`config.mk`:
```
export PLATFORM = asap7
export DESIGN_NAME = pkt_hdr_serializer
export DESIGN_NICKNAME = d
export VERILOG_FILES = /design/src/rtl/pkt_h.sv /design/src/rtl/pkt_hdr_serializer.sv
export SDC_FILE = /design/constraint.sdc
export NUM_CORES = 1
export LEC_CHECK = 0
export BUFFER_PORTS_ARGS = -buffer_cell BUFx3_ASAP7_75t_R
export CORE_ASPECT_RATIO = 2
export CORE_MARGIN = 1.2
export CORE_UTILIZATION = 55
export CORNER = BC
export CTS_CLUSTER_SIZE = 8
export DETAILED_ROUTE_END_ITERATION = 7
export PLACE_DENSITY = 0.88
export SKIP_LAST_GASP = 1
export SLEW_MARGIN = 20
export SYNTH_ARGS = -nofsm -noshare
export SYNTH_HDL_FRONTEND = slang
export SYNTH_SLANG_ARGS = --single-unit
```
`constraint.sdc`:
```
# times in ps, capacitances in fF
create_clock -name clk -period 300 [get_ports clk]
set_input_delay 60 -clock clk [delete_from_list [all_inputs] [get_ports clk]]
set_output_delay 60 -clock clk [all_outputs]
set_load 1 [all_outputs]
```
`src/rtl/pkt_h.sv`:
```
// Header record shared by the header-info extraction path and the serializer.
package pkt_h;

  typedef struct packed {
    logic        valid;
    logic [47:0] sMAC;
    logic [47:0] dMAC;
    logic [31:0] sIP;
    logic [31:0] dIP;
    logic [15:0] sPort;
    logic [15:0] dPort;
    logic [31:0] seqNum;
    logic [31:0] size;
  } pkHeadInfo;

endpackage

```
`src/rtl/pkt_hdr_serializer.sv`:
```
// Serializes one pkHeadInfo record into a fixed-length valid/ready/last beat stream.
// Optional trailing XOR checksum beat when PKT_HDR_SER_CKSUM_EN is defined.
module pkt_hdr_serializer
  import pkt_h::*;
#(
  parameter int DATA_W = 32,
  parameter int CNT_W  = 16
) (
  input  logic              clk,
  input  logic              rst,
  input  pkHeadInfo         in_hdr,
  input  logic              in_valid,
  output logic              in_ready,
  output logic [DATA_W-1:0] out_data,
  output logic              out_valid,
  input  logic              out_ready,
  output logic              out_last,
  output logic              busy,
  output logic [CNT_W-1:0]  sent_cnt,
  output logic [CNT_W-1:0]  drop_cnt
);

  localparam int NUM_BEATS = 256 / DATA_W;
  localparam int BI_W      = $clog2(NUM_BEATS);
`ifdef PKT_HDR_SER_CKSUM_EN
  localparam int LAST_IDX  = NUM_BEATS;
`else
  localparam int LAST_IDX  = NUM_BEATS - 1;
`endif
  localparam int IDX_W     = $clog2(LAST_IDX + 1);
  localparam logic [IDX_W-1:0] IDX_LAST = IDX_W'(LAST_IDX);

  typedef enum logic {
    IDLE = 1'b0,
    SEND = 1'b1
  } state_t;

  state_t             state_q, state_d;
  logic [255:0]       payload_q, payload_d;
  logic [IDX_W-1:0]   idx_q, idx_d;
  logic [CNT_W-1:0]   sent_cnt_q, sent_cnt_d;
  logic [CNT_W-1:0]   drop_cnt_q, drop_cnt_d;

  logic [255:0]       hdr_payload;
  logic [DATA_W-1:0]  beat_arr [NUM_BEATS];
  logic [DATA_W-1:0]  data_beat;
  logic [DATA_W-1:0]  cur_beat;
  logic               is_last;
  logic               accept;
  logic               latch_new;

  // The valid bit is a control flag, not part of the transmitted payload.
  assign hdr_payload = {in_hdr.sMAC, in_hdr.dMAC, in_hdr.sIP, in_hdr.dIP,
                        in_hdr.sPort, in_hdr.dPort, in_hdr.seqNum, in_hdr.size};

  for (genvar gi = 0; gi < NUM_BEATS; gi++) begin : g_beat
    assign beat_arr[gi] = payload_q[255 - gi*DATA_W -: DATA_W];
  end

  assign data_beat = beat_arr[idx_q[BI_W-1:0]];

`ifdef PKT_HDR_SER_CKSUM_EN
  logic [DATA_W-1:0] acc_q, acc_d;
  assign cur_beat = (idx_q == IDX_LAST) ? acc_q : data_beat;
`else
  assign cur_beat = data_beat;
`endif

  assign is_last   = (state_q == SEND) && (idx_q == IDX_LAST);
  assign in_ready  = (state_q == IDLE) || (is_last && out_ready);
  assign accept    = in_valid && in_ready;
  assign latch_new = accept && in_hdr.valid;

  assign out_valid = (state_q == SEND);
  assign out_last  = is_last;
  assign busy      = (state_q == SEND);
  assign out_data  = (state_q == SEND) ? cur_beat : '0;
  assign sent_cnt  = sent_cnt_q;
  assign drop_cnt  = drop_cnt_q;

  always_comb begin
    state_d    = state_q;
    payload_d  = payload_q;
    idx_d      = idx_q;
    sent_cnt_d = sent_cnt_q;
    drop_cnt_d = drop_cnt_q;
`ifdef PKT_HDR_SER_CKSUM_EN
    acc_d      = acc_q;
`endif

    if (accept && !in_hdr.valid) begin
      drop_cnt_d = drop_cnt_q + CNT_W'(1);
    end

    case (state_q)
      IDLE: begin
        if (latch_new) begin
          state_d   = SEND;
          payload_d = hdr_payload;
          idx_d     = '0;
`ifdef PKT_HDR_SER_CKSUM_EN
          acc_d     = '0;
`endif
        end
      end
      SEND: begin
        if (out_ready) begin
          if (!is_last) begin
            idx_d = idx_q + IDX_W'(1);
`ifdef PKT_HDR_SER_CKSUM_EN
            // Only data beats reach here, so the checksum is complete by the last beat.
            acc_d = acc_q ^ data_beat;
`endif
          end else begin
            sent_cnt_d = sent_cnt_q + CNT_W'(1);
            if (latch_new) begin
              payload_d = hdr_payload;
              idx_d     = '0;
`ifdef PKT_HDR_SER_CKSUM_EN
              acc_d     = '0;
`endif
            end else begin
              state_d = IDLE;
            end
          end
        end
      end
      default: state_d = IDLE;
    endcase
  end

  always_ff @(posedge clk) begin
    if (rst) begin
      state_q    <= IDLE;
      payload_q  <= '0;
      idx_q      <= '0;
      sent_cnt_q <= '0;
      drop_cnt_q <= '0;
`ifdef PKT_HDR_SER_CKSUM_EN
      acc_q      <= '0;
`endif
    end else begin
      state_q    <= state_d;
      payload_q  <= payload_d;
      idx_q      <= idx_d;
      sent_cnt_q <= sent_cnt_d;
      drop_cnt_q <= drop_cnt_d;
`ifdef PKT_HDR_SER_CKSUM_EN
      acc_q      <= acc_d;
`endif
    end
  end

endmodule

```
* Word level (Yosys, flattened, before mapping) *
Cells that the tools add are included.

storage, ports and cells
  register bits after elaboration = 292
  word-level logic and storage cells = 39
  bits of input ports = 261
  output and inout bits = 68

cells by class
  eq/ne operators = 3
  reduce and logical (&&, ||, !) cells = 9
  order comparisons = 1
  mux-type cells = 16
  bitwise gates (word level) = 2
  add/sub/neg operators = 3

operators by type and width
  cell                     count
  $mux W256                3
  $pmux W256 S2            1
  $bmux W32 S3             1
  $mux W32                 3
  $add A16 B1 Y16 const B  2
  $mux W3                  3
  $pmux W3 S2              1
  $logic_and A1 B1 Y1      5
  $ge A4 B4 Y1 const B     1
  $not A3 Y4               1
  $add A3 B1 Y3 const B    1
  $eq A3 B3 Y1 const B     1
  $mux W1                  3
  $reduce_and A3 Y1        1
  $ne A2 B1 Y1 const B     1
  $ne A2 B2 Y1 const B     1
  $pmux W1 S2              1
  $reduce_and A2 Y1        1
  $logic_not A1 Y1         1
  $logic_or A1 B1 Y1       1
  $not A1 Y1               1

* Logic depth before layout (Yosys ltp) *
Gate-level depths: netlist of the first run.

  word-level depth = 10
  depth in mapped cells = 10
  mapped depth without buffers = 6

* Worst setup path after synthesis of the first run *
OpenSTA, ideal clock, no wires.

  path type = register -> register
  from = register idx_q[0]
  to = register payload_q[100], in the netlist beat_arr[100]
  arrival time = 229.7 ps
  clock period less this slack = 244.9 ps
  path buffers = 5
  setup slack = 55.1 ps
  required time = 284.8 ps
  setup time = 15.2 ps
  stages on the path, launching flop included = 11
  path through = DFFHQNx1 BUFx4f OR3x2 OA21x2 BUFx3 OR3x1 BUFx6f BUFx3 BUFx3 NAND2x1 OA211x2

between the ends
  word-level cells in the longest chain between the ends = 10
  elaborated cells between the ends (all ways) = 12
  those cells by class = eq/ne (2); mux (4); reduce/logical (6)

RTL lines
  element                  line                       source
  from (decl)              pkt_hdr_serializer.sv:40   logic [IDX_W-1:0] idx_q, idx_d;
  from (signal assigned)   pkt_hdr_serializer.sv:145  idx_q <= idx_d;
  $eq A3 B3 Y1 (*)         pkt_hdr_serializer.sv:69   assign is_last = (state_q == SEND) && (idx_q == IDX_LAST);
  $logic_and A1 B1 Y1 (*)  pkt_hdr_serializer.sv:69
  $logic_and A1 B1 Y1      pkt_hdr_serializer.sv:70   assign in_ready = (state_q == IDLE) || (is_last && out_ready);
  $logic_or A1 B1 Y1       pkt_hdr_serializer.sv:70
  $logic_and A1 B1 Y1      pkt_hdr_serializer.sv:71   assign accept = in_valid && in_ready;
  $logic_and A1 B1 Y1      pkt_hdr_serializer.sv:72   assign latch_new = accept && in_hdr.valid;
  $mux W256 (3 in series)  --
  $pmux W256 S2            --
  to (signal assigned)     pkt_hdr_serializer.sv:144  payload_q <= payload_d;
  to (decl)                pkt_hdr_serializer.sv:39   logic [255:0] payload_q, payload_d;

Mark *: on every way between the ends. The rest lies on a longest branch, timed or not. The select of a mux whose other input is x is not followed.
A chain may end at the register's enable or synchronous reset.

* Final worst setup path of the first run *
  from = register idx_q[1]
  to = output port out_data[9]

between the ends
  word-level cells in the longest chain between the ends = 5

RTL lines
  element                                       line                      source
  $not A3 Y4 (not written as such)              pkt_hdr_serializer.sv:60  assign data_beat = beat_arr[idx_q[BI_W-1:0]];
  $bmux W32 S3                                  pkt_hdr_serializer.sv:60
  $mux W32 (not written as such) (2 in series)  pkt_hdr_serializer.sv:60
  $mux W32                                      pkt_hdr_serializer.sv:77  assign out_data = (state_q == SEND) ? cur_beat : '0;
  to (decl)                                     pkt_hdr_serializer.sv:14  output logic [DATA_W-1:0] out_data,

No other way between the ends. The select of a mux whose other input is x is not followed.

==> flow_metrics.tcl, run 1 <==
set metrics [dict create \
    worst_pin_slew_ps 104 \
    antenna_left 0 \
    syn_to_final_growth_pct 23.6 \
    layout_common_cells "OA211x2, BUFx3, DFFHQNx1" \
    regArea_um2 85.2 \
    clock_latency_ps 72 \
    path_clk_slew_ps 9 \
    drt_iter0_drc 444 \
    critPathLaunchType "flip-flop" \
    stdcell_count 2089 \
    h-tree-depth 2 \
    leakagePower_nw 187 \
    synth_simple_gate_area_share_pct 24.2 \
    antenna_cells 0 \
    post-place-ws_ps 31.4 \
    dr.pass1.iters 4 \
    finalWeightedCongestion 0.598 \
    synth_top_area_share_pct 41.7 \
    layout-drive-gt1-share_pct 54.9 \
    seq_area_frac_synth_pct 41.7 \
    arrival_ps 280 \
    placed_cells 2015 \
    crit_type "reg -> out" \
    layout_setup_ws_ps -39.9 \
    syn_inst 1591 \
    synth-adder-area-share_pct 0 \
    die_area_um2 475 \
    cts_made_buffers 42 \
    power_density_nw_per_um2 16700 \
    synth_comb_area_leader "simple AND/OR/NAND/NOR gates" \
    postSynthAreaPerCell_um2 0.128 \
    clock-sinks 292 \
    start_util_pct 55.8 \
    ir_drop_mv 5.88 \
    cts_tree "done" \
    finClkSkew_ps 9.34 \
    fin_crit_ps 340 \
    finalWirelength_um 5870 \
    fp.coreArea_um2 366 \
    fillers 1685 \
    synthesis.area_um2 204 \
    yosys_warnings 1 \
    finalSetupViolCount 32 \
    multi_input_area_um2 101 \
    fin_util_pct 69.0 \
    required_ps 240 \
    grt_pass1_wl_um 8580 \
    syn_nets 1852 \
    vias 16300 \
    synth-compound-area-share_pct 23.3 \
    io_pins 329 \
    synthTopCellsByArea "DFFHQNx1, OA211x2, NAND2x1" \
    finalHoldViolCount 0 \
    placed_area_um2 232 \
    slew_viol_final 0 \
    wl_per_cell_um 2.81 \
    rsz0062_at_grt "yes" \
    stdcell_area_um2 252 \
    fmax_mhz 2940 \
    clock-root-buffer "BUFx8" \
    viasPerCell 7.78 \
    violations "setup timing" \
    grt-ovfl-total 0 \
    synth_cell_types 24 \
    worstPathMaxFanout 66 \
    nets 2141 \
    status "finished, violations left" \
    hpwl_um 4100 \
    grt_max_degree 72 \
    final_common_cell "OA211x2" \
    dieHeight_um 29.6 \
    grt_pass1_vias 15000 \
    ys_ff_latch 292 \
    yosys.area_share.xor_xnor_pct 1.26 \
    hold_path.class "in -> reg" \
    max-cap-violations 0 \
    slew_headroom_pct 67.5 \
    drc_errors 0 \
    clk_path_buf_depth 3 \
    yosysTopAreaCell "DFFHQNx1" \
    p_total_mw 4.22 \
    port_buffers 328 \
    critical_path.endpoint_type "output pin" \
    reg2reg_slack_ps 6 \
    rows 100 \
    track_usage_pct 14.2 \
    die_w_um 16.0 \
    finalCritPeriodShare_pct 113 \
]
==> critical path: stages, from the launching register on <==
cell and delay [ps]:
DFFHQNx1 42, BUFx10 26, OA211x2 54, OR3x1 27, AND3x1 17, BUFx3 14
==> flip-flops by register name (all words and copies together) (netlist names) <==
signal and flops:
drop_cnt 16, beat_arr 256, idx_q 3, sent_cnt 16
busy 1
==> per-stage QoR <==
stage          hold WS [ps]  setup TNS, ps
6_report               6.69          -1033
5_1_grt                6.26           -916
4_1_cts                6.59           -725
3_5_place_dp           39.5              0
3_3_place_gp           38.8              0
2_1_floorplan          37.4              0
==> per-layer routing <==
| layer | part of all wire [%] | track usage, % | wire, µm |
|---|---|---|---|
| M2 | 30 | 28.3 | 1770 |
| M3 | 49 | 29.6 | 2900 |
| M4 | 15 | 6.12 | 861 |
| M5 | 5.7 | 5.52 | 337 |
| M6 | 0 | 0 | 0 |
| M7 | 0 | 0 | 0 |
==> Yosys cell counts, drive strengths merged <==
library cell  count
INV             168
OR4              10
OA21              3
AOI21             2
OA211           388
BUF             147
NOR2              3
OAI21            12
XNOR2            15
DFFHQN          292
AND3             48
OR2             133
NAND2           262
OR3              82
AO21              2
OAI22             1
AND2             16
OR5               6
XOR2              1
==> layout make-up <==
class / instances / share of cell area [%]
multi-input combinational: 984 / 40.1
sequential: 292 / 33.7
timing repair buffer: 392 / 15.4
clock buffer: 51 / 5.41
inverter: 168 / 2.92
tap: 200 / 2.31
clock inverter: 2 / 0.0866
==> cell families after synthesis <==
logic type             count (synthesis)
XOR/XNOR                              16
AND/OR/NAND/NOR                      560
flip-flops                           292
AO/OA/AOI/OAI                        408
buffers and inverters                315
==> power breakdown <==
part	internal, mW	total (mW)	switching [mW]
clock network	1.26	1.92	0.660
registers	1.61	1.67	0.0639
logic	0.364	0.630	0.266
==> final timing paths <==
check | start | to | depth (start not counted)
setup / recovery | idx_q[1] | out_data[9] | 5
hold / removal | in_hdr[44] | beat_arr[44] | 2
setup reg to reg | idx_q[0] | beat_arr[136] | 7
hold reg to reg | sent_cnt[11] | sent_cnt[11] | 1
==> repair_timing <==
action,in CTS,in global routing
endpoints found under the hold margin,1,0
setup buffers,2,1
gates resized for setup,60,10
endpoints found under the setup margin,32,32
gates cloned,14,3
hold buffers,1,0
pin swaps,47,18
Note: power is estimated with default switching activity, not from simulation.
==> inputs of run 2 (changes only) <==
--- a/config.mk
+++ b/config.mk
@@ -13,6 +13,7 @@
 export CTS_CLUSTER_SIZE = 8
 export DETAILED_ROUTE_END_ITERATION = 7
 export PLACE_DENSITY = 0.88
+export SETUP_SLACK_MARGIN = 50.0
 export SKIP_LAST_GASP = 1
 export SLEW_MARGIN = 20
 export SYNTH_ARGS = -nofsm -noshare
==> run 2 against run 1 <==
The run still ends with setup timing unresolved. Fmax decreased by 1.5%. Clock power is essentially flat. Global-route usage rose by 0.26 points. Critical path depth is 1 higher. First-iteration DRC count up 4.1%. Count of clock-buffer cells in the layout unchanged. Sequential share of layout area fell by 1.5 points. Cell count is 2.8% higher. Register-to-register slack improved by 20 ps. Clock skew up 0.13 ps. Via count rose by 5.1%. Die area unchanged. Critical endpoint unchanged. Largest power group unchanged.
==> flow_metrics.tcl, run 2 (synthesized netlist as in run 1, its figures left out) <==
set metrics [dict create \
    status "finished, violations left" \
    violations "setup timing" \
    vias 17100 \
    ir_drop_mv 5.76 \
    reg2reg_to "beat_arr[78]" \
    rsz0062_at_grt "yes" \
    hpwl_um 4100 \
    critPathLaunchType "flip-flop" \
    p_total_mw 4.31 \
    slew_viol_final 0 \
    fmax_mhz 2900 \
    wl_m2_um 1820 \
    grt_pass1_vias 15100 \
    crit_slowest_cell "OA211x2" \
    drc_errors 0 \
    syn_to_final_growth_pct 29.5 \
    critPathMaxStageDelay_ps 53 \
    crit_type "reg -> out" \
    viasPerCell 7.96 \
    cts_tree "done" \
    die_area_um2 475 \
    clock-root-buffer "BUFx8" \
    cts_made_buffers 42 \
    clk_path_buf_depth 3 \
    io_pins 329 \
    required_ps 240 \
    hold_depth 2 \
    finalWeightedCongestion 0.598 \
    finalCritPeriodShare_pct 115 \
    fin_crit_ps 345 \
    clock-sinks 292 \
    clock_latency_ps 73 \
    hold_path.class "in -> reg" \
    antenna_cells 0 \
    final_common_cell "OA211x2" \
    fp.coreArea_um2 366 \
    die_w_um 16.0 \
    track_usage_pct 14.5 \
    stdcell_count 2148 \
    wl_per_cell_um 2.93 \
    reg2reg_slack_ps 26 \
    rows 100 \
    m4_length_um 964 \
    layout_common_cells "OA211x2, BUFx3, DFFHQNx1" \
    finalSetupViolCount 32 \
    route.m3.wl_um 3160 \
    port_buffers 328 \
    arrival_ps 285 \
    drt_iter0_drc 462 \
    fin_util_pct 72.3 \
    max-cap-violations 0 \
    worstPathMaxFanout 50 \
    antenna_left 0 \
    grt_max_degree 72 \
    worst_pin_slew_ps 130 \
    crit_path_cell_trace "INVx1 > BUFx6f > OA211x2 > OR3x1 > AND3x1 > BUFx3" \
    leakagePower_nw 203 \
    placed_cells 2015 \
    layout_setup_ws_ps -45.0 \
    finClkSkew_ps 9.47 \
    finalHoldViolCount 0 \
    start_util_pct 55.8 \
    path_clk_slew_ps 8 \
    largest_reg_flops 256 \
    h-tree-depth 2 \
    layout-drive-gt1-share_pct 57.4 \
    hold_path.startpoint "in_hdr[37]" \
    ff2ff_path_depth 7 \
    critical_path.endpoint_type "output pin" \
    dieHeight_um 29.6 \
    finalWirelength_um 6300 \
    power_density_nw_per_um2 16300 \
    holdPathEnd "beat_arr[37]" \
    grt_pass1_wl_um 8720 \
    rr_startpoint "idx_q[0]" \
    slew_headroom_pct 59.3 \
    dr.pass1.iters 4 \
    nets 2200 \
    grt-ovfl-total 0 \
]
run 2: changes by cell type in the layout (fill, tap and decap cells not counted), sizes merged:
cell  before  now
OR3       82   83
OR4       10   11
BUF      443  500
run 2: how the worst max path moves through the flow:
stage	from	endpoint	slack (ps)	cells after the start
detailed placement	idx_q[0]	out_data[7]	31	7
finish	idx_q[1]	out_data[9]	-45	6
global placement	idx_q[0]	out_data[21]	31	7
floorplan	idx_q[0]	beat_arr[100]	55	10
global route	idx_q[0]	out_data[14]	-40	7
CTS	idx_q[0]	out_data[24]	-25	8
run 2: through the flow:
step / area [µm²] / worst slack (ps) / hold WS [ps] / setup TNS [ps]
2_1_floorplan: 204 / 55.1 / 37.4 / 0
3_3_place_gp: 232 / 30.8 / 38.8 / 0
3_5_place_dp: 232 / 31.4 / 39.5 / 0
4_1_cts: 254 / -25.4 / 6.59 / -716
5_1_grt: 264 / -40.2 / 6.25 / -1017
6_report: 264 / -45.0 / 6.78 / -1231
run 2: power by group:
group | total, mW | leakage [nW] | internal (mW) | switching (mW)
Sequential | 1.67 | 47.6 | 1.61 | 0.0673
Clock | 1.93 | 13.7 | 1.26 | 0.662
Combinational | 0.707 | 142 | 0.417 | 0.290
run 2: critical path: cells and delay by family, from the launching register on:
kind / cells / cell delay, ps
flip-flops: 1 / 44
AND/OR/NAND/NOR: 2 / 44
buffers and inverters: 3 / 47
AO/OA/AOI/OAI: 1 / 53
run 2: final cells by class:
| class | instances | area [µm²] |
|---|---|---|
| tap | 200 | 5.83 |
| sequential | 292 | 85.2 |
| clock inverter | 2 | 0.219 |
| multi-input combinational | 986 | 103 |
| fill | 1557 | 102 |
| timing repair buffer | 449 | 49.3 |
| clock buffer | 51 | 13.6 |
| inverter | 168 | 7.42 |
run 2: per-layer routing:
metal	up-vias	part of all wire, %	track usage (%)
M1	6131	-	-
M2	9015	29	28.8
M3	1704	50	30.2
M4	238	15	6.10
M5	4	5.5	5.63
M6	2	0.016	0
M7	-	0.11	0
run 2: what timing repair did:
action	in CTS	in global routing
hold buffers	1	0
setup endpoints to repair	163	169
resized for setup	92	90
pin swaps	50	38
hold endpoints to repair	1	0
setup buffers	9	30
cloned	19	21
==> inputs of run 3 (changes only) <==
--- a/config.mk
+++ b/config.mk
@@ -12,7 +12,7 @@
 export CORNER = BC
 export CTS_CLUSTER_SIZE = 8
 export DETAILED_ROUTE_END_ITERATION = 7
-export PLACE_DENSITY = 0.88
+export PLACE_DENSITY = 0.81
 export SETUP_SLACK_MARGIN = 50.0
 export SKIP_LAST_GASP = 1
 export SLEW_MARGIN = 20
==> run 3 against run 2 <==
The flow still finishes with violations (setup timing). Critical endpoint is now out_data[19]. Clock skew shrank 3.9 ps. Wire length increased by 3.1%. Largest cell class unchanged. Worst hold slack better by 3.2 ps. First-iteration DRC count down 8.0%. Clock power up 3%. Utilization up 2.7 points. Combinational power up 8.6%. Critical path type unchanged.
==> flow_metrics.tcl, run 3 (synthesized netlist as in run 1, its figures left out) <==
set metrics [dict create \
    status "finished, violations left" \
    violations "setup timing" \
    grt_pass1_vias 15200 \
    placed_area_um2 232 \
    io_pins 329 \
    antenna_cells 0 \
    finalHoldViolCount 0 \
    vias 17200 \
    hold_path.class "in -> reg" \
    clock_latency_ps 69 \
    dr.pass1.iters 4 \
    die_area_um2 475 \
    clock-root-buffer "BUFx8" \
    crit_start "idx_q[1]" \
    largest_reg_flops 256 \
    port_buffers 328 \
    reg2reg_to "beat_arr[174]" \
    hpwl_um 4080 \
    finClkSkew_ps 5.52 \
    finalSetupViolCount 32 \
    regArea_um2 85.2 \
    max-cap-violations 0 \
    ff2ff_path_depth 11 \
    placed_cells 2019 \
    antenna_left 0 \
    clock-sinks 292 \
    stdcell_count 2176 \
    drt_iter0_drc 425 \
    layout-drive-gt1-share_pct 58.8 \
    track_usage_pct 14.8 \
    layout_setup_ws_ps -34.3 \
    syn_to_final_growth_pct 34.3 \
    finalWeightedCongestion 0.588 \
    power_density_nw_per_um2 16100 \
    layout_common_cells "OA211x2, BUFx3, DFFHQNx1" \
    fp.coreArea_um2 366 \
    leakagePower_nw 218 \
    reg2reg_slack_ps 21 \
    cts_tree "done" \
    dieHeight_um 29.6 \
    critPathLaunchType "flip-flop" \
    path_clk_slew_ps 8 \
    p_total_mw 4.42 \
    cts_made_buffers 42 \
    grt_max_degree 79 \
    h-tree-depth 2 \
    finalWirelength_um 6500 \
    arrival_ps 274 \
    rsz0062_at_grt "yes" \
    fillers 1619 \
    drc_errors 0 \
    grt-ovfl-total 0 \
    grt_pass1_wl_um 8870 \
    clk_path_buf_depth 3 \
    multi_input_area_um2 104 \
    nets 2228 \
    slew_viol_final 0 \
    crit_type "reg -> out" \
    final_common_cell "OA211x2" \
    worst_pin_slew_ps 117 \
    wl_per_cell_um 2.99 \
    cp-endpoint "out_data[19]" \
    fmax_mhz 2990 \
    stdcell_area_um2 274 \
    fin_crit_ps 334 \
    slew_headroom_pct 63.4 \
    finalCritPeriodShare_pct 111 \
    ir_drop_mv 7.89 \
    rows 100 \
    die_w_um 16.0 \
    worstPathMaxFanout 64 \
    rr_startpoint "idx_q[1]" \
    required_ps 240 \
    start_util_pct 55.8 \
    critical_path.endpoint_type "output pin" \
    viasPerCell 7.89 \
]
run 3: cell count changes in the layout (fill, tap and decap cells not counted), moves of 3 or more:
cell     delta
BUFx10      -5
BUFx12f    +44
BUFx3       -5
BUFx4       -5
BUFx4f      +3
BUFx6f      +3
BUFx8       -4
NAND2x1    -14
NAND2x2    +14
run 3: critical path: stages, from the launching register on:
cell	delay, ps
DFFHQNx2	49
BUFx16f	23
OA211x2	53
OR3x1	26
AND3x1	15
BUFx3	13
run 3: timing repair:
| item | 4_1_cts | 5_1_grt |
|---|---|---|
| gates resized for setup | 169 | 173 |
| hold buffers | 1 | 0 |
| hold endpoints to repair | 1 | 0 |
| endpoints found under the setup margin | 181 | 306 |
| pin swaps | 38 | 71 |
| gates cloned | 33 | 33 |
| setup buffers | 20 | 17 |
run 3: worst min path at each step:
| stage | end | cells after the start | start | slack, ps |
|---|---|---|---|---|
| global route | beat_arr[100] | 2 | in_hdr[100] | 7 |
| finish | beat_arr[53] | 2 | in_hdr[53] | 10 |
| floorplan | sent_cnt[11] | 1 | sent_cnt[11] | 37 |
| global placement | sent_cnt[11] | 1 | sent_cnt[11] | 39 |
| CTS | beat_arr[49] | 2 | in_hdr[49] | 6 |
| detailed placement | sent_cnt[11] | 1 | sent_cnt[11] | 40 |
run 3: area by class of cell:
type                    count  area share [%]
clock buffers              52            5.18
clock inverters             1          0.0266
inverters                 168            2.71
multi-input cells         986            37.8
flip-flops and latches    292            31.1
well taps                 200            2.13
repair buffers            477            21.1
run 3: per-stage QoR:
stage / utilization (%) / setup TNS, ps / setup slack, ps / hold slack [ps]
6_report: 74.9 / -939 / -34.3 / 10.0
5_1_grt: 74.9 / -1089 / -38.2 / 7.07
4_1_cts: 70.9 / -700 / -24.7 / 5.89
3_5_place_dp: 63.3 / 0 / 23.2 / 39.5
3_3_place_gp: 63.3 / 0 / 22.5 / 38.7
2_1_floorplan: - / 0 / 55.1 / 37.4
run 3: power breakdown:
group          leakage, nW  total (mW)  switching [mW]  internal, mW
Clock                 14.2        1.98           0.666          1.31
Combinational          156       0.768           0.308         0.460
Sequential            47.6        1.67          0.0682          1.61
run 3: per-layer routing:
layer,part of all wire [%],global-route usage (%),wire (µm)
M2,30,30.1,1950
M3,52,31.7,3350
M4,14,5.28,903
M5,4.6,4.65,298
M6,0,0,0
M7,0,0,0
